## src/rtl/mnist_conv1_engine_pkg.sv

```systemverilog
// mnist_conv1_engine_pkg: shared sizes, FSM states and arithmetic helpers for the conv1 engine
package mnist_conv1_engine_pkg;
  localparam int IMG_W    = 28;
  localparam int K        = 5;
  localparam int OUT_W    = IMG_W - K + 1;
  localparam int PIX_BITS = 8;
  localparam int W_BITS   = 8;
  localparam int ACC_BITS = 21;
  localparam int OUT_BITS = 12;
  localparam int NF       = 3;
  localparam int NT       = K * K;
  localparam int LB_LEN   = (K - 1) * IMG_W + K;
  localparam int CW       = $clog2(IMG_W + 1);
  typedef enum logic [1:0] {SKIP, STREAM, DONE} state_e;
  // Both operands are widened to the accumulator width first so the product is full precision.
  function automatic logic signed [ACC_BITS-1:0] mac_term(input logic [PIX_BITS-1:0] p,
                                                          input logic signed [W_BITS-1:0] w);
    logic signed [ACC_BITS-1:0] pe, we;
    pe = {{(ACC_BITS-PIX_BITS){1'b0}}, p};
    we = {{(ACC_BITS-W_BITS){w[W_BITS-1]}}, w};
    return pe * we;
  endfunction
  // In range when every bit above the output sign bit matches it.
  function automatic logic signed [OUT_BITS-1:0] saturate(input logic signed [ACC_BITS-1:0] x);
    logic [ACC_BITS-OUT_BITS:0] hi;
    hi = x[ACC_BITS-1:OUT_BITS-1];
    return (&hi || ~|hi) ? x[OUT_BITS-1:0] : {x[ACC_BITS-1], {(OUT_BITS-1){~x[ACC_BITS-1]}}};
  endfunction
endpackage

```

## src/rtl/mnist_conv1_engine_line_buffer.sv

```systemverilog
// mnist_conv1_engine_line_buffer: 117-pixel shift register presenting the 5x5 window taps
//   en_i   : shift in pix_i this edge
//   taps_o : window taps, tap i*5+j = pixel (r0+i, c0+j)
//   win_o  : registered strobe, taps hold a complete window
//   last_o : the pixel being sampled now is the last of the frame
module mnist_conv1_engine_line_buffer
  import mnist_conv1_engine_pkg::*;
(
  input  logic                          clk,
  input  logic                          rst_n,
  input  logic                          en_i,
  input  logic [PIX_BITS-1:0]           pix_i,
  output logic [NT-1:0][PIX_BITS-1:0]   taps_o,
  output logic                          win_o,
  output logic                          last_o
);
  logic [PIX_BITS-1:0] sr_q [LB_LEN];
  logic [CW-1:0] row_q, col_q;
  logic win_q;
  always_ff @(posedge clk)
    if (!rst_n) begin
      row_q <= '0;
      col_q <= '0;
      win_q <= 1'b0;
    end else begin
      win_q <= en_i && row_q >= CW'(K - 1) && col_q >= CW'(K - 1);
      if (en_i) begin
        col_q <= col_q == CW'(IMG_W - 1) ? '0 : col_q + 1'b1;
        row_q <= col_q == CW'(IMG_W - 1) ? row_q + 1'b1 : row_q;
      end
    end
  always_ff @(posedge clk)
    if (en_i) begin
      sr_q[0] <= pix_i;
      for (int n = 1; n < LB_LEN; n++) sr_q[n] <= sr_q[n-1];
    end
  // sr_q[0] is the newest pixel, so the window's top-left sits at the far end.
  for (genvar i = 0; i < K; i++) begin : g_r
    for (genvar j = 0; j < K; j++) begin : g_c
      assign taps_o[i*K+j] = sr_q[(K-1-i)*IMG_W + (K-1-j)];
    end
  end
  assign win_o  = win_q;
  assign last_o = en_i && row_q == CW'(IMG_W - 1) && col_q == CW'(IMG_W - 1);
endmodule

```

## src/rtl/mnist_conv1_engine.sv

```systemverilog
// mnist_conv1_engine: three 5x5 valid-mode convolutions over a 28x28 pixel stream
//   data_in        : unsigned pixel, raster order, one per clock after the skip period
//   conv_out_1..3  : signed saturated filter results, held between valid pulses
//   valid_out_conv : one pulse per output triple, two edges after the window completes
//   W_INIT         : 75 signed Q1.7 weights, filter f tap t at bits (f*25+t)*8
//   B_INIT         : 3 signed biases in output units, filter f at bits f*12
module mnist_conv1_engine
  import mnist_conv1_engine_pkg::*;
#(
  parameter int                         FRAC_SHIFT  = 7,
  parameter int                         START_DELAY = 1,
  parameter logic [NF*NT*W_BITS-1:0]    W_INIT      = '0,
  parameter logic [NF*OUT_BITS-1:0]     B_INIT      = '0
) (
  input  logic                          clk,
  input  logic                          rst_n,
  input  logic [PIX_BITS-1:0]           data_in,
  output logic signed [OUT_BITS-1:0]    conv_out_1,
  output logic signed [OUT_BITS-1:0]    conv_out_2,
  output logic signed [OUT_BITS-1:0]    conv_out_3,
  output logic                          valid_out_conv
);
  state_e state_q;
  logic [7:0] skip_q;
  logic en, win, last, v1_q, valid_q;
  logic [NT-1:0][PIX_BITS-1:0] taps;
  always_ff @(posedge clk)
    if (!rst_n) begin
      state_q <= START_DELAY == 0 ? STREAM : SKIP;
      skip_q  <= '0;
    end else if (state_q == SKIP) begin
      skip_q  <= skip_q + 8'd1;
      state_q <= skip_q == 8'(START_DELAY - 1) ? STREAM : SKIP;
    end else if (state_q == STREAM && last)
      state_q <= DONE;
  assign en = state_q == STREAM;
  mnist_conv1_engine_line_buffer u_lb (
    .clk    (clk),
    .rst_n  (rst_n),
    .en_i   (en),
    .pix_i  (data_in),
    .taps_o (taps),
    .win_o  (win),
    .last_o (last)
  );
  // Stage 1 registers the adder tree, stage 2 the scaled, biased, saturated result.
  always_ff @(posedge clk)
    if (!rst_n) begin
      v1_q    <= 1'b0;
      valid_q <= 1'b0;
    end else begin
      v1_q    <= win;
      valid_q <= v1_q;
    end
  for (genvar f = 0; f < NF; f++) begin : g_f
    localparam logic [OUT_BITS-1:0] B = B_INIT[f*OUT_BITS +: OUT_BITS];
    logic signed [ACC_BITS-1:0] sum_d, acc_q;
    logic signed [OUT_BITS-1:0] res_d, out_q;
    always_comb begin
      sum_d = '0;
      for (int t = 0; t < NT; t++)
        sum_d = sum_d + mac_term(taps[t], W_INIT[(f*NT+t)*W_BITS +: W_BITS]);
    end
    always_comb res_d = saturate((acc_q >>> FRAC_SHIFT) + $signed({{(ACC_BITS-OUT_BITS){B[OUT_BITS-1]}}, B}));
    always_ff @(posedge clk)
      if (!rst_n) begin
        acc_q <= '0;
        out_q <= '0;
      end else begin
        acc_q <= sum_d;
        if (v1_q) out_q <= res_d;
      end
  end
  assign conv_out_1     = g_f[0].out_q;
  assign conv_out_2     = g_f[1].out_q;
  assign conv_out_3     = g_f[2].out_q;
  assign valid_out_conv = valid_q;
endmodule

```

## config.mk

```make
export PLATFORM = ihp-sg13g2
export DESIGN_NAME = mnist_conv1_engine
export DESIGN_NICKNAME = d
export VERILOG_FILES = /design/src/rtl/mnist_conv1_engine_pkg.sv /design/src/rtl/mnist_conv1_engine_line_buffer.sv /design/src/rtl/mnist_conv1_engine.sv
export SDC_FILE = /design/constraint.sdc
export NUM_CORES = 1
export LEC_CHECK = 0
export ABC_AREA = 1
export BUFFER_PORTS_ARGS = -buffer_cell sg13g2_buf_2
export CAP_MARGIN = 20
export CORE_ASPECT_RATIO = 0.75
export CORE_UTILIZATION = 35
export DETAILED_ROUTE_END_ITERATION = 16
export HOLD_SLACK_MARGIN = 0.06
export PLACE_DENSITY = 0.71
export SLEW_MARGIN = 20
export SYNTH_ARGS = -nofsm -noshare
export SYNTH_HDL_FRONTEND = slang
export SYNTH_SLANG_ARGS = --single-unit
```

## constraint.sdc

```tcl
create_clock -name clk -period 1 [get_ports clk]
set_input_delay 0.1 -clock clk [delete_from_list [all_inputs] [get_ports clk]]
set_output_delay 0.1 -clock clk [all_outputs]
set_load 0.05 [all_outputs]
```

==> reports/qor.csv, run 1 <==
stage,metric,value,unit
status,outcome,"complete, no violations",
timing,clock.fmax,1059,MHz
cts,cts_sinks,23,
cts,hold_buffers,0,
pwr,power.total,1.951,mW
finish,final_core_util,44.75,%
finish,nets,217,
timing,drv_fanout,0,
floorplan,chipHeight,104.0,um
route,drt_iter0_markers,77,
timing,finalHoldViolCount,0,
timing,hold_ws,0.1100,ns
cts,htree_levels,2,
yosys,yosysWarningCount,1,
floorplan,n_tap_cell,0,
setup_path,critPathTopFamily,simple AND/OR/NAND/NOR gates,
floorplan,die_area,13200,um^2
floorplan,placementRows,17,
pwr,ir_worst_vdd,5.637,mV
setup_path,worstPathRequired,1.08,ns
timing,tightest_slew,0.1915,ns
setup_path,cp_max_fo,5,
global_route,grt_start_max_net_pins,9,
place,place_area,2406,um^2
route,vias,909,
hold_path,hold_depth,3,
timing,period_share,94.39,%
setup_path,crit_type,reg -> reg,
route,routed-wl-metal4,28,um
global_route,gr-total-overflow,0,
route,wirelength_metal2,2011,um
floorplan,die-width,126.9,um
setup_path,r2r_start,skip_q[1]$_SDFFE_PN0P_,
cts,clk_pin_slew_worst_paths,0.04,ns
global_route,grt_pass1_wl,5493,um
floorplan,start_util,37.67,%
timing,slew_headroom,92.36,%
place,hpwl,2575,um
setup_path,cpPeakStageDelay,0.20,ns
floorplan,core-area,5891,um^2
yosys,syn_area,2219,um^2
pwr,power_density,739.9,nW/um^2
route,highest_layer,Metal4,
setup_path,r2r_end,skip_q[6]$_SDFFE_PN0P_,
hold_path,min_to,v1_q$_SDFF_PN0_,
timing,maxSlewViolCount,0,
setup_path,rrSetupSlack,0.06,ns
cts,cts_buffer_depth,2,
run,maxCapViolations,0,
yosys,yosysUniqueCellTypes,22,
cts,clk_latency,0.19,ns
setup_path,cp-start-kind,flop,
setup_path,cpMostUsedCell,nor2_2,
global_route,antenna_found_initial,0,
global_route,first_global_vias,933,
route,routedWlPerCell,16.51,um
hold_path,hold_class,in -> reg,
timing,min_period,0.9439,ns
route,drtPass1Iterations,4,
setup_path,cp_slowest_cell,dfrbpq_2,
floorplan,pin_count,47,
yosys,syn_avg_cell_area,13.96,um^2
pwr,power.static_leakage,207.0,nW
place,globalplace.congestion,0.4812,
setup_path,path_cells,"nand2_2, inv_2, nand3_1, nor3_2, and2_1, nor2_2, nor2_2",
setup_path,path_buf_inv,1,
setup_path,arrival,1.02,ns
place,dp_slack,0.05050,ns
finish,area_growth,18.81,%
yosys,ys_seq_area_share,50.78,%
route,wl,3402,um
timing,finalClockSkew,0.002076,ns
setup_path,worstRegToRegCells,7,
cts,cts_made_buffers,5,
setup_path,end_kind,flop,
route,ant_nets,0,
cts,cts_tree,built,
route,vias_per_cell,4.413,
timing,setup_viol,0,
yosys,syn_inst,159,
yosys,ys_seq_elements,23,
cts,root_buffer,buf_4,
finish,fin_area,2636,um^2
hold_path,hp-start,rst_n,
route,drc,0,
place,port_buffers,2,
finish,num_antenna_cells,0,
finish,drive_gt1_share,14.08,%
timing,fin_ws,0.05615,ns
global_route,track_usage,3.854,%
route,wl_metal3,1362,um
==> report_power, final <==
| group | switching (mW) | total (mW) | internal (mW) |
|---|---|---|---|
| Combinational | 0.202 | 0.251 | 0.0492 |
| Sequential | 0.0199 | 1.32 | 1.30 |
| Clock | 0.195 | 0.383 | 0.187 |
| Total | 0.417 | 1.95 | 1.53 |
==> per-stage QoR <==
stage                     setup TNS (ns)  instances
final                                  0        206
after global routing            -0.02559        206
after CTS                              0        190
after detailed placement               0        184
after global placement                 0        184
after floorplan                        0        216
==> repair_timing <==
action                                  CTS  global route
endpoints found under the setup margin    0            10
resized for setup                         0            12
setup buffers                             0            16
==> layout by cell type (no fill, tap or decap), drive strengths merged <==
cell,synthesis,final
nor2b,4,4
inv,18,19
nand3b,1,1
dfrbpq,23,23
nand3,5,5
nand2,19,19
and2,1,1
a21oi,9,9
tielo,1,36
a221oi,1,1
nor3,15,15
nand4,1,1
tiehi,1,23
nor4,3,3
buf,38,27
xnor2,1,1
nor2,16,16
nand2b,2,2
==> worst max-delay path by stage <==
stage,from,to,slack [ns],cells after the start
2_1_floorplan,state_q[0]$_SDFFE_PN0P_,skip_q[6]$_SDFFE_PN0P_,0.09,6
3_3_place_gp,skip_q[0]$_SDFFE_PN0P_,skip_q[6]$_SDFFE_PN0P_,0.06,7
3_5_place_dp,u_lb.col_q[3]$_SDFFE_PN0P_,u_lb.row_q[3]$_SDFFE_PN0P_,0.05,7
4_1_cts,skip_q[0]$_SDFFE_PN0P_,skip_q[6]$_SDFFE_PN0P_,0.04,7
5_1_grt,skip_q[1]$_SDFFE_PN0P_,skip_q[6]$_SDFFE_PN0P_,-0.02,7
6_report,skip_q[1]$_SDFFE_PN0P_,skip_q[6]$_SDFFE_PN0P_,0.06,7
==> synth_stat cells <==
library cell	n	area [um^2]
nor2_2	4	43.55
tielo	1	7.258
nand3_1	5	45.36
a21oi_1	9	81.65
tiehi	1	7.258
nand2_2	3	32.66
xnor2_1	1	14.52
nand2b_2	1	14.52
nand4_1	1	10.89
nand3b_1	1	12.70
dfrbpq_1	23	1127
nand2_1	16	116.1
nor3_1	14	127.0
nor3_2	1	16.33
and2_1	1	9.072
a221oi_1	1	14.52
nand2b_1	1	9.072
buf_1	38	275.8
nor2_1	12	87.09
inv_1	18	97.98
nor2b_1	4	36.29
nor4_1	3	32.66
==> layout make-up <==
type                            instances  area (um^2)
Timing Repair Buffer                   22        166.9
Sequential cell                        23         1134
Fill cell                             376         3255
Multi-Input combinational cell         78        727.6
Tie cell                               59        428.2
Clock inverter                          1        5.443
Inverter                               18        101.6
Clock buffer                            5        72.58
==> per-layer routing <==
layer   global-route usage (%)  up-vias
Metal5                       0        -
Metal4                       0        0
Metal3                   5.741        8
Metal2                   10.20      380
Metal1                       -      521
==> sequential cells by signal (all words and copies together) (netlist names) <==
name	count
skip_q	8
state_q	2
u_lb.col_q	5
u_lb.row_q	5
u_lb.win_o	1
v1_q	1
valid_out_conv	1
==> worst register-to-register path, stage by stage, from the launching register on <==
cell	delay, ns
dfrbpq_2	0.20
nand2_2	0.05
inv_2	0.04
nand3_1	0.11
nor3_2	0.20
and2_1	0.16
nor2_2	0.04
nor2_2	0.04
==> kinds of logic after synthesis <==
family / count (synthesis) / share of synthesized area (%)
and+or+nand+nor: 67 / 26.74
buffers and inverters: 56 / 16.84
xor gates and xnor gates: 1 / 0.6541
DFF: 23 / 50.78
AOI/OAI and AO/OA: 10 / 4.334
other: 2 / 0.6541
Note: power is estimated with default switching activity, not from simulation.
==> run 2: changes to the inputs <==
--- a/config.mk
+++ b/config.mk
@@ -12,7 +12,7 @@
 export CORE_UTILIZATION = 35
 export DETAILED_ROUTE_END_ITERATION = 16
 export HOLD_SLACK_MARGIN = 0.06
-export PLACE_DENSITY = 0.71
+export PLACE_DENSITY = 0.56
 export SLEW_MARGIN = 20
 export SYNTH_ARGS = -nofsm -noshare
 export SYNTH_HDL_FRONTEND = slang
==> constraint.sdc (replaced) <==
create_clock -name clk -period 1.2 [get_ports clk]
set_input_delay 0.12 -clock clk [delete_from_list [all_inputs] [get_ports clk]]
set_output_delay 0.12 -clock clk [all_outputs]
set_load 0.05 [all_outputs]
==> run 2 against run 1 <==
Core utilization fell by 3.0 points. Global-route usage fell by 0.18 points. Final area fell by 6.7%. Flip-flop and latch count did not move. Routed wire length fell by 1.7%. Combinational power fell by 26%. Clock skew rose by 0.0034 ns. Non-clock buffer count fell by 19. Largest power group unchanged. Highest routed layer unchanged.
==> reports/qor.csv, run 2 (synthesized netlist as in run 1, its figures left out) <==
stage,metric,value,unit,change
cts,root_buffer,buf_4,,
timing,finalHoldViolCount,0,,unchanged
timing,drv_fanout,0,,unchanged
finish,filler_cell_count,373,,-0.80%
floorplan,die-width,126.9,um,unchanged
timing,clock.fmax,938.0,MHz,-11%
global_route,track_usage,3.675,%,-0.18 points
setup_path,end_kind,flop,,
route,drc,0,,unchanged
setup_path,arrival,1.15,ns,+0.13 ns
pwr,pwr-share-clk,20.2,%,+0.6 points
cts,htree_levels,2,,unchanged
timing,finalClockSkew,0.005503,ns,+0.003428 ns
floorplan,pin_count,47,,unchanged
place,port_buffers,2,,unchanged
route,drtPass1Iterations,4,,unchanged
pwr,power.total,1.602,mW,-18%
pwr,switching_share,21.41,%,about the same
status,outcome,"complete, no violations",,
pwr,p_comb_share,11.6,%,-1.3 points
finish,num_antenna_cells,0,,unchanged
cts,clk_pin_slew_worst_paths,0.04,ns,about the same
pwr,power_density,651.0,nW/um^2,-12%
finish,largest_register,skip_q,,
floorplan,start_util,37.67,%,unchanged
timing,setup_viol,0,,unchanged
route,vias,856,,-5.8%
timing,tightest_slew,0.1973,ns,+0.005816 ns
route,vias_per_cell,4.578,,+3.7%
setup_path,cp_max_fo,6,,+1
floorplan,core-area,5891,um^2,unchanged
pwr,power.static_leakage,219.3,nW,+6.0%
setup_path,crit_type,reg -> reg,,
timing,rsz0062_at_grt,no,,
global_route,grt_pass1_wl,5220,um,-5.0%
timing,maxSlewViolCount,0,,unchanged
floorplan,placementRows,17,,unchanged
pwr,ir_worst_vdd,2.843,mV,-50%
finish,nets,198,,-8.8%
cts,postCtsSetupBuffers,0,,unchanged
cts,cts_buffer_depth,2,,unchanged
setup_path,worstPathRequired,1.28,ns,+0.20 ns
cts,cts_made_buffers,5,,unchanged
timing,slew_headroom,92.13,%,-0.23 points
place,hpwl,2747,um,+6.7%
timing,min_period,1.066,ns,+0.1223 ns
global_route,gr-total-overflow,0,,unchanged
hold_path,hold_class,in -> reg,,
floorplan,chipHeight,104.0,um,unchanged
finish,top_regs,"skip_q x8, u_lb.col_q x5, u_lb.row_q x5",,
place,place_area,2382,um^2,-0.98%
finish,final_cell_mix,"tielo, dfrbpq_1, tiehi",,
setup_path,cp-start-kind,flop,,
global_route,first_global_vias,844,,-9.5%
cts,cts_tree,built,,
cts,hold_buffers,0,,unchanged
finish,drive_gt1_share,8.556,%,-5.5 points
pwr,p_switching,342.9,uW,-18%
timing,setup_tns,0,ns,unchanged
cts,clk_latency,0.19,ns,about the same
route,wl,3344,um,-1.7%
finish,layout_commonest_cell,tielo,,
finish,area_growth,10.88,%,
global_route,antenna_found_initial,0,,unchanged
finish,largest_reg_flops,8,,unchanged
floorplan,die_area,13200,um^2,unchanged
timing,period_share,88.85,%,-5.5 points
route,routedWlPerCell,17.88,um,+8.3%
run,maxCapViolations,0,,unchanged
pwr,intPower,1.259,mW,-18%
route,drt_iter0_markers,33,,-57%
pwr,pwr-share-seq,68.2,%,+0.7 points
finish,fin_area,2460,um^2,-6.7%
floorplan,n_tap_cell,0,,unchanged
route,ant_nets,0,,unchanged
finish,multi_input_area,704.0,um^2,-3.2%
global_route,grt_start_max_net_pins,9,,unchanged
finish,seq_area,1127,um^2,-0.64%
place,globalplace.congestion,0.4832,,+0.42%
cts,cts_sinks,23,,unchanged
cts,cts.repair.resized,0,,unchanged
## run 2: cell count changes in the layout (fill, tap and decap cells not counted), sizes merged
| cell | before | now |
|---|---|---|
| buf | 27 | 8 |
## run 2: through the flow
step                setup slack, ns  hold slack, ns  std cells  util (%)
detailed placement           0.1648          0.2489        181     40.44
finish                       0.1338          0.1344        187     41.76
floorplan                    0.2912          0.2412        216         -
global placement             0.2008          0.2436        181     40.44
CTS                          0.1461          0.1372        187     41.76
global route                0.02774          0.1360        187     41.76
## run 2: final cells by class
class                   count  area share [%]
multi-input cells          78           28.61
tie cells                  59           17.40
clock inverters             1          0.2212
inverters                  18           3.982
repair buffers              3           1.032
flip-flops and latches     23           45.80
clock buffers               5           2.950
## run 2: power by group through the flow
stage	Sequential (mW)	Combinational (mW)	Clock (mW)
floorplan	1.10	0.191	0
detailed placement	1.11	0.179	0
global placement	1.10	0.177	0
finish	1.09	0.186	0.324
global route	1.09	0.202	0.369
CTS	1.09	0.179	0.336
## run 2: metal layers
| layer | up-vias | wire, um | global-route usage, % |
|---|---|---|---|
| Metal1 | 484 | - | - |
| Metal2 | 359 | 1943 | 9.631 |
| Metal3 | 13 | 1351 | 5.549 |
| Metal4 | 0 | 49 | 0 |
| Metal5 | - | 0 | 0 |
## run 2: worst paths after layout
path         depth (start not counted)  slack [ns]               startpoint                endpoint
max                                  6        0.13  state_q[0]$_SDFFE_PN0P_  skip_q[6]$_SDFFE_PN0P_
min                                  3        0.13                    rst_n         v1_q$_SDFF_PN0_
max reg2reg                          6        0.13  state_q[0]$_SDFFE_PN0P_  skip_q[6]$_SDFFE_PN0P_
min reg2reg                          2        0.26    u_lb.win_o$_SDFF_PN0_         v1_q$_SDFF_PN0_
## run 2: critical path, stage by stage, from the launching register on
cell      delay [ns]
dfrbpq_1        0.22
nor2_2          0.13
nand3_1         0.17
nor3_2          0.18
and2_1          0.15
nor2_1          0.06
nor2_2          0.04
==> run 3: changes to the inputs <==
==> constraint.sdc (replaced) <==
create_clock -name clk -period 1 [get_ports clk]
set_input_delay 0.1 -clock clk [delete_from_list [all_inputs] [get_ports clk]]
set_output_delay 0.1 -clock clk [all_outputs]
set_load 0.05 [all_outputs]
==> run 3 against run 2 <==
Sequential power is 21% higher. Clock power rose by 19%. First-iteration DRC count up 52%. Non-clock buffer count increased by 8. Core utilization rose by 1.7 points. Setup slack lost 0.11 ns. Hold slack got worse by 0.022 ns. Cell count rose by 4.3%. Register-to-register slack lost 0.11 ns. Combinational power increased by 27%. Critical path type unchanged. Highest routed layer unchanged.
==> reports/qor.csv, run 3 (synthesized netlist as in run 1, its figures left out) <==
stage,metric,value,unit,change
run,maxCapViolations,0,,unchanged
global_route,antenna_found_initial,0,,unchanged
cts,clk_latency,0.19,ns,about the same
pwr,ir_worst_vdd,7.991,mV,+180%
setup_path,cp-start-kind,flop,,
route,drc,0,,unchanged
status,outcome,"complete, no violations",,
timing,maxSlewViolCount,0,,unchanged
pwr,pwr-share-clk,20.0,%,-0.2 points
cts,htree_levels,2,,unchanged
floorplan,n_tap_cell,0,,unchanged
setup_path,r2r_start,skip_q[1]$_SDFFE_PN0P_,,
timing,setup_viol,0,,unchanged
floorplan,start_util,37.67,%,unchanged
floorplan,chipHeight,104.0,um,unchanged
pwr,p_comb_share,12.2,%,+0.6 points
finish,area_growth,15.29,%,
global_route,grt_start_max_net_pins,9,,unchanged
cts,cts_made_buffers,5,,unchanged
finish,largest_register,skip_q,,
global_route,grt_pass1_wl,5544,um,+6.2%
floorplan,pin_count,47,,unchanged
cts,cts_tree,built,,
hold_path,hold_class,in -> reg,,
cts,clk_pin_slew_worst_paths,0.05,ns,about the same
pwr,intPower,1.522,mW,+21%
route,wirelength_metal2,2118,um,+9.0%
timing,tightest_slew,0.1771,ns,-0.02022 ns
route,vias_per_cell,4.508,,-1.5%
finish,num_antenna_cells,0,,unchanged
timing,clock.fmax,1027,MHz,+9.5%
setup_path,cp_max_fo,5,,-1
route,vias,879,,+2.7%
pwr,power.static_leakage,212.5,nW,-3.1%
timing,finalHoldViolCount,0,,unchanged
place,dp_slack,0.01174,ns,-0.1531 ns
pwr,p_switching,418.6,uW,+22%
finish,top_regs,"skip_q x8, u_lb.col_q x5, u_lb.row_q x5",,
pwr,pwr-share-seq,67.8,%,-0.4 points
place,globalplace.congestion,0.4831,,about the same
route,ant_nets,0,,unchanged
timing,finalClockSkew,0.005322,ns,-0.0001813 ns
timing,rsz0062_at_grt,yes,,
place,place_area,2413,um^2,+1.3%
route,wl,3566,um,+6.6%
timing,period_share,97.37,%,+8.5 points
cts,hold_buffers,0,,unchanged
setup_path,r2r_end,skip_q[6]$_SDFFE_PN0P_,,
pwr,switching_share,21.57,%,+0.16 points
finish,multi_input_area,731.2,um^2,+3.9%
route,wl_metal3,1425,um,+5.5%
finish,drive_gt1_share,14.87,%,+6.3 points
route,routedWlPerCell,18.29,um,+2.3%
cts,root_buffer,buf_4,,
finish,seq_area,1132,um^2,+0.48%
timing,setup_tns,0,ns,unchanged
timing,fin_ws,0.02631,ns,-0.1075 ns
floorplan,die_area,13200,um^2,unchanged
pwr,power_density,758.5,nW/um^2,+17%
global_route,track_usage,3.877,%,+0.20 points
setup_path,rrSetupSlack,0.03,ns,-0.11 ns
route,drtPass1Iterations,4,,unchanged
finish,filler_cell_count,374,,+0.27%
finish,final-instance-count-excl-fill,195,,+4.3%
finish,nets,206,,+4.0%
setup_path,end_kind,flop,,
cts,cts_buffer_depth,2,,unchanged
hold_path,hp-start,rst_n,,
route,routed-wl-metal4,22,um,-55%
setup_path,worstPathRequired,1.08,ns,-0.20 ns
global_route,gr-total-overflow,0,,unchanged
cts,cts_sinks,23,,unchanged
finish,layout_commonest_cell,tielo,,
setup_path,arrival,1.05,ns,-0.10 ns
finish,largest_reg_flops,8,,unchanged
setup_path,setup.worst_path.start,skip_q[1]$_SDFFE_PN0P_,,
setup_path,worstRegToRegCells,7,,+1
timing,min_period,0.9737,ns,-0.09247 ns
place,port_buffers,2,,unchanged
hold_path,min_to,v1_q$_SDFF_PN0_,,
floorplan,placementRows,17,,unchanged
floorplan,die-width,126.9,um,unchanged
place,hpwl,2848,um,+3.6%
floorplan,core-area,5891,um^2,unchanged
timing,slew_headroom,92.94,%,+0.81 points
hold_path,hold_depth,3,,unchanged
place,dpl.cell_count,185,,+2.2%
setup_path,crit_type,reg -> reg,,
global_route,first_global_vias,886,,+5.0%
finish,final_cell_mix,"tielo, tiehi, dfrbpq_1",,
finish,fin_area,2558,um^2,+4.0%
route,drt_iter0_markers,50,,+52%
timing,drv_fanout,0,,unchanged
## run 3: cell types whose count changed in the layout (fill, tap and decap cells not counted), sizes merged
cell,before,now
buf,8,16
## run 3: stage by stage
stage | hold WS (ns) | utilization (%) | power (mW)
floorplan | 0.2412 | - | 1.551
global placement | 0.2452 | 40.96 | 1.542
detailed placement | 0.2478 | 40.96 | 1.547
CTS | 0.1099 | 42.44 | 1.936
global route | 0.1217 | 43.42 | 2.017
finish | 0.1124 | 43.42 | 1.940
## run 3: power by group through the flow
stage               registers, mW  clock network, mW  logic [mW]
floorplan                    1.32                  0       0.229
global placement             1.33                  0       0.217
finish                       1.32              0.387       0.237
global route                 1.32              0.445       0.256
CTS                          1.31              0.403       0.221
detailed placement           1.33                  0       0.220
## run 3: worst max path at each step
stage	endpoint	slack (ns)	cells past startpoint
finish	skip_q[6]$_SDFFE_PN0P_	0.03	7
global route	skip_q[5]$_SDFFE_PN0P_	-0.04	7
CTS	skip_q[6]$_SDFFE_PN0P_	0.001	7
detailed placement	skip_q[6]$_SDFFE_PN0P_	0.01	7
global placement	u_lb.row_q[3]$_SDFFE_PN0P_	0.05	7
floorplan	skip_q[6]$_SDFFE_PN0P_	0.09	6
## run 3: worst max-delay path, stage by stage, from the launching register on
cell and delay (ns):
dfrbpq_2 0.20, nand2_2 0.05, inv_2 0.04, nand3_1 0.13, nor3_2 0.18, and2_2 0.17, nor2_2 0.04, nor2_2 0.04
## run 3: what timing repair did
| action | CTS | global route |
|---|---|---|
| setup buffers | 1 | 3 |
| endpoints found under the setup margin | 1 | 10 |
| resized for setup | 1 | 11 |
| pin swaps | 2 | 6 |
## run 3: metal layers
metal	vias up	share of wire, %	global-route usage, %
Metal5	-	0	0
Metal4	0	0.62	0
Metal3	6	40	5.932
Metal2	374	59	10.06
Metal1	499	-	-
## run 3: area by class of cell
class / count / share of cell area [%]
inverter: 18 / 3.972
timing repair buffer: 11 / 3.404
clock inverter: 1 / 0.2128
tie: 59 / 16.74
clock buffer: 5 / 2.837
multi-input combinational: 78 / 28.58
sequential: 23 / 44.26
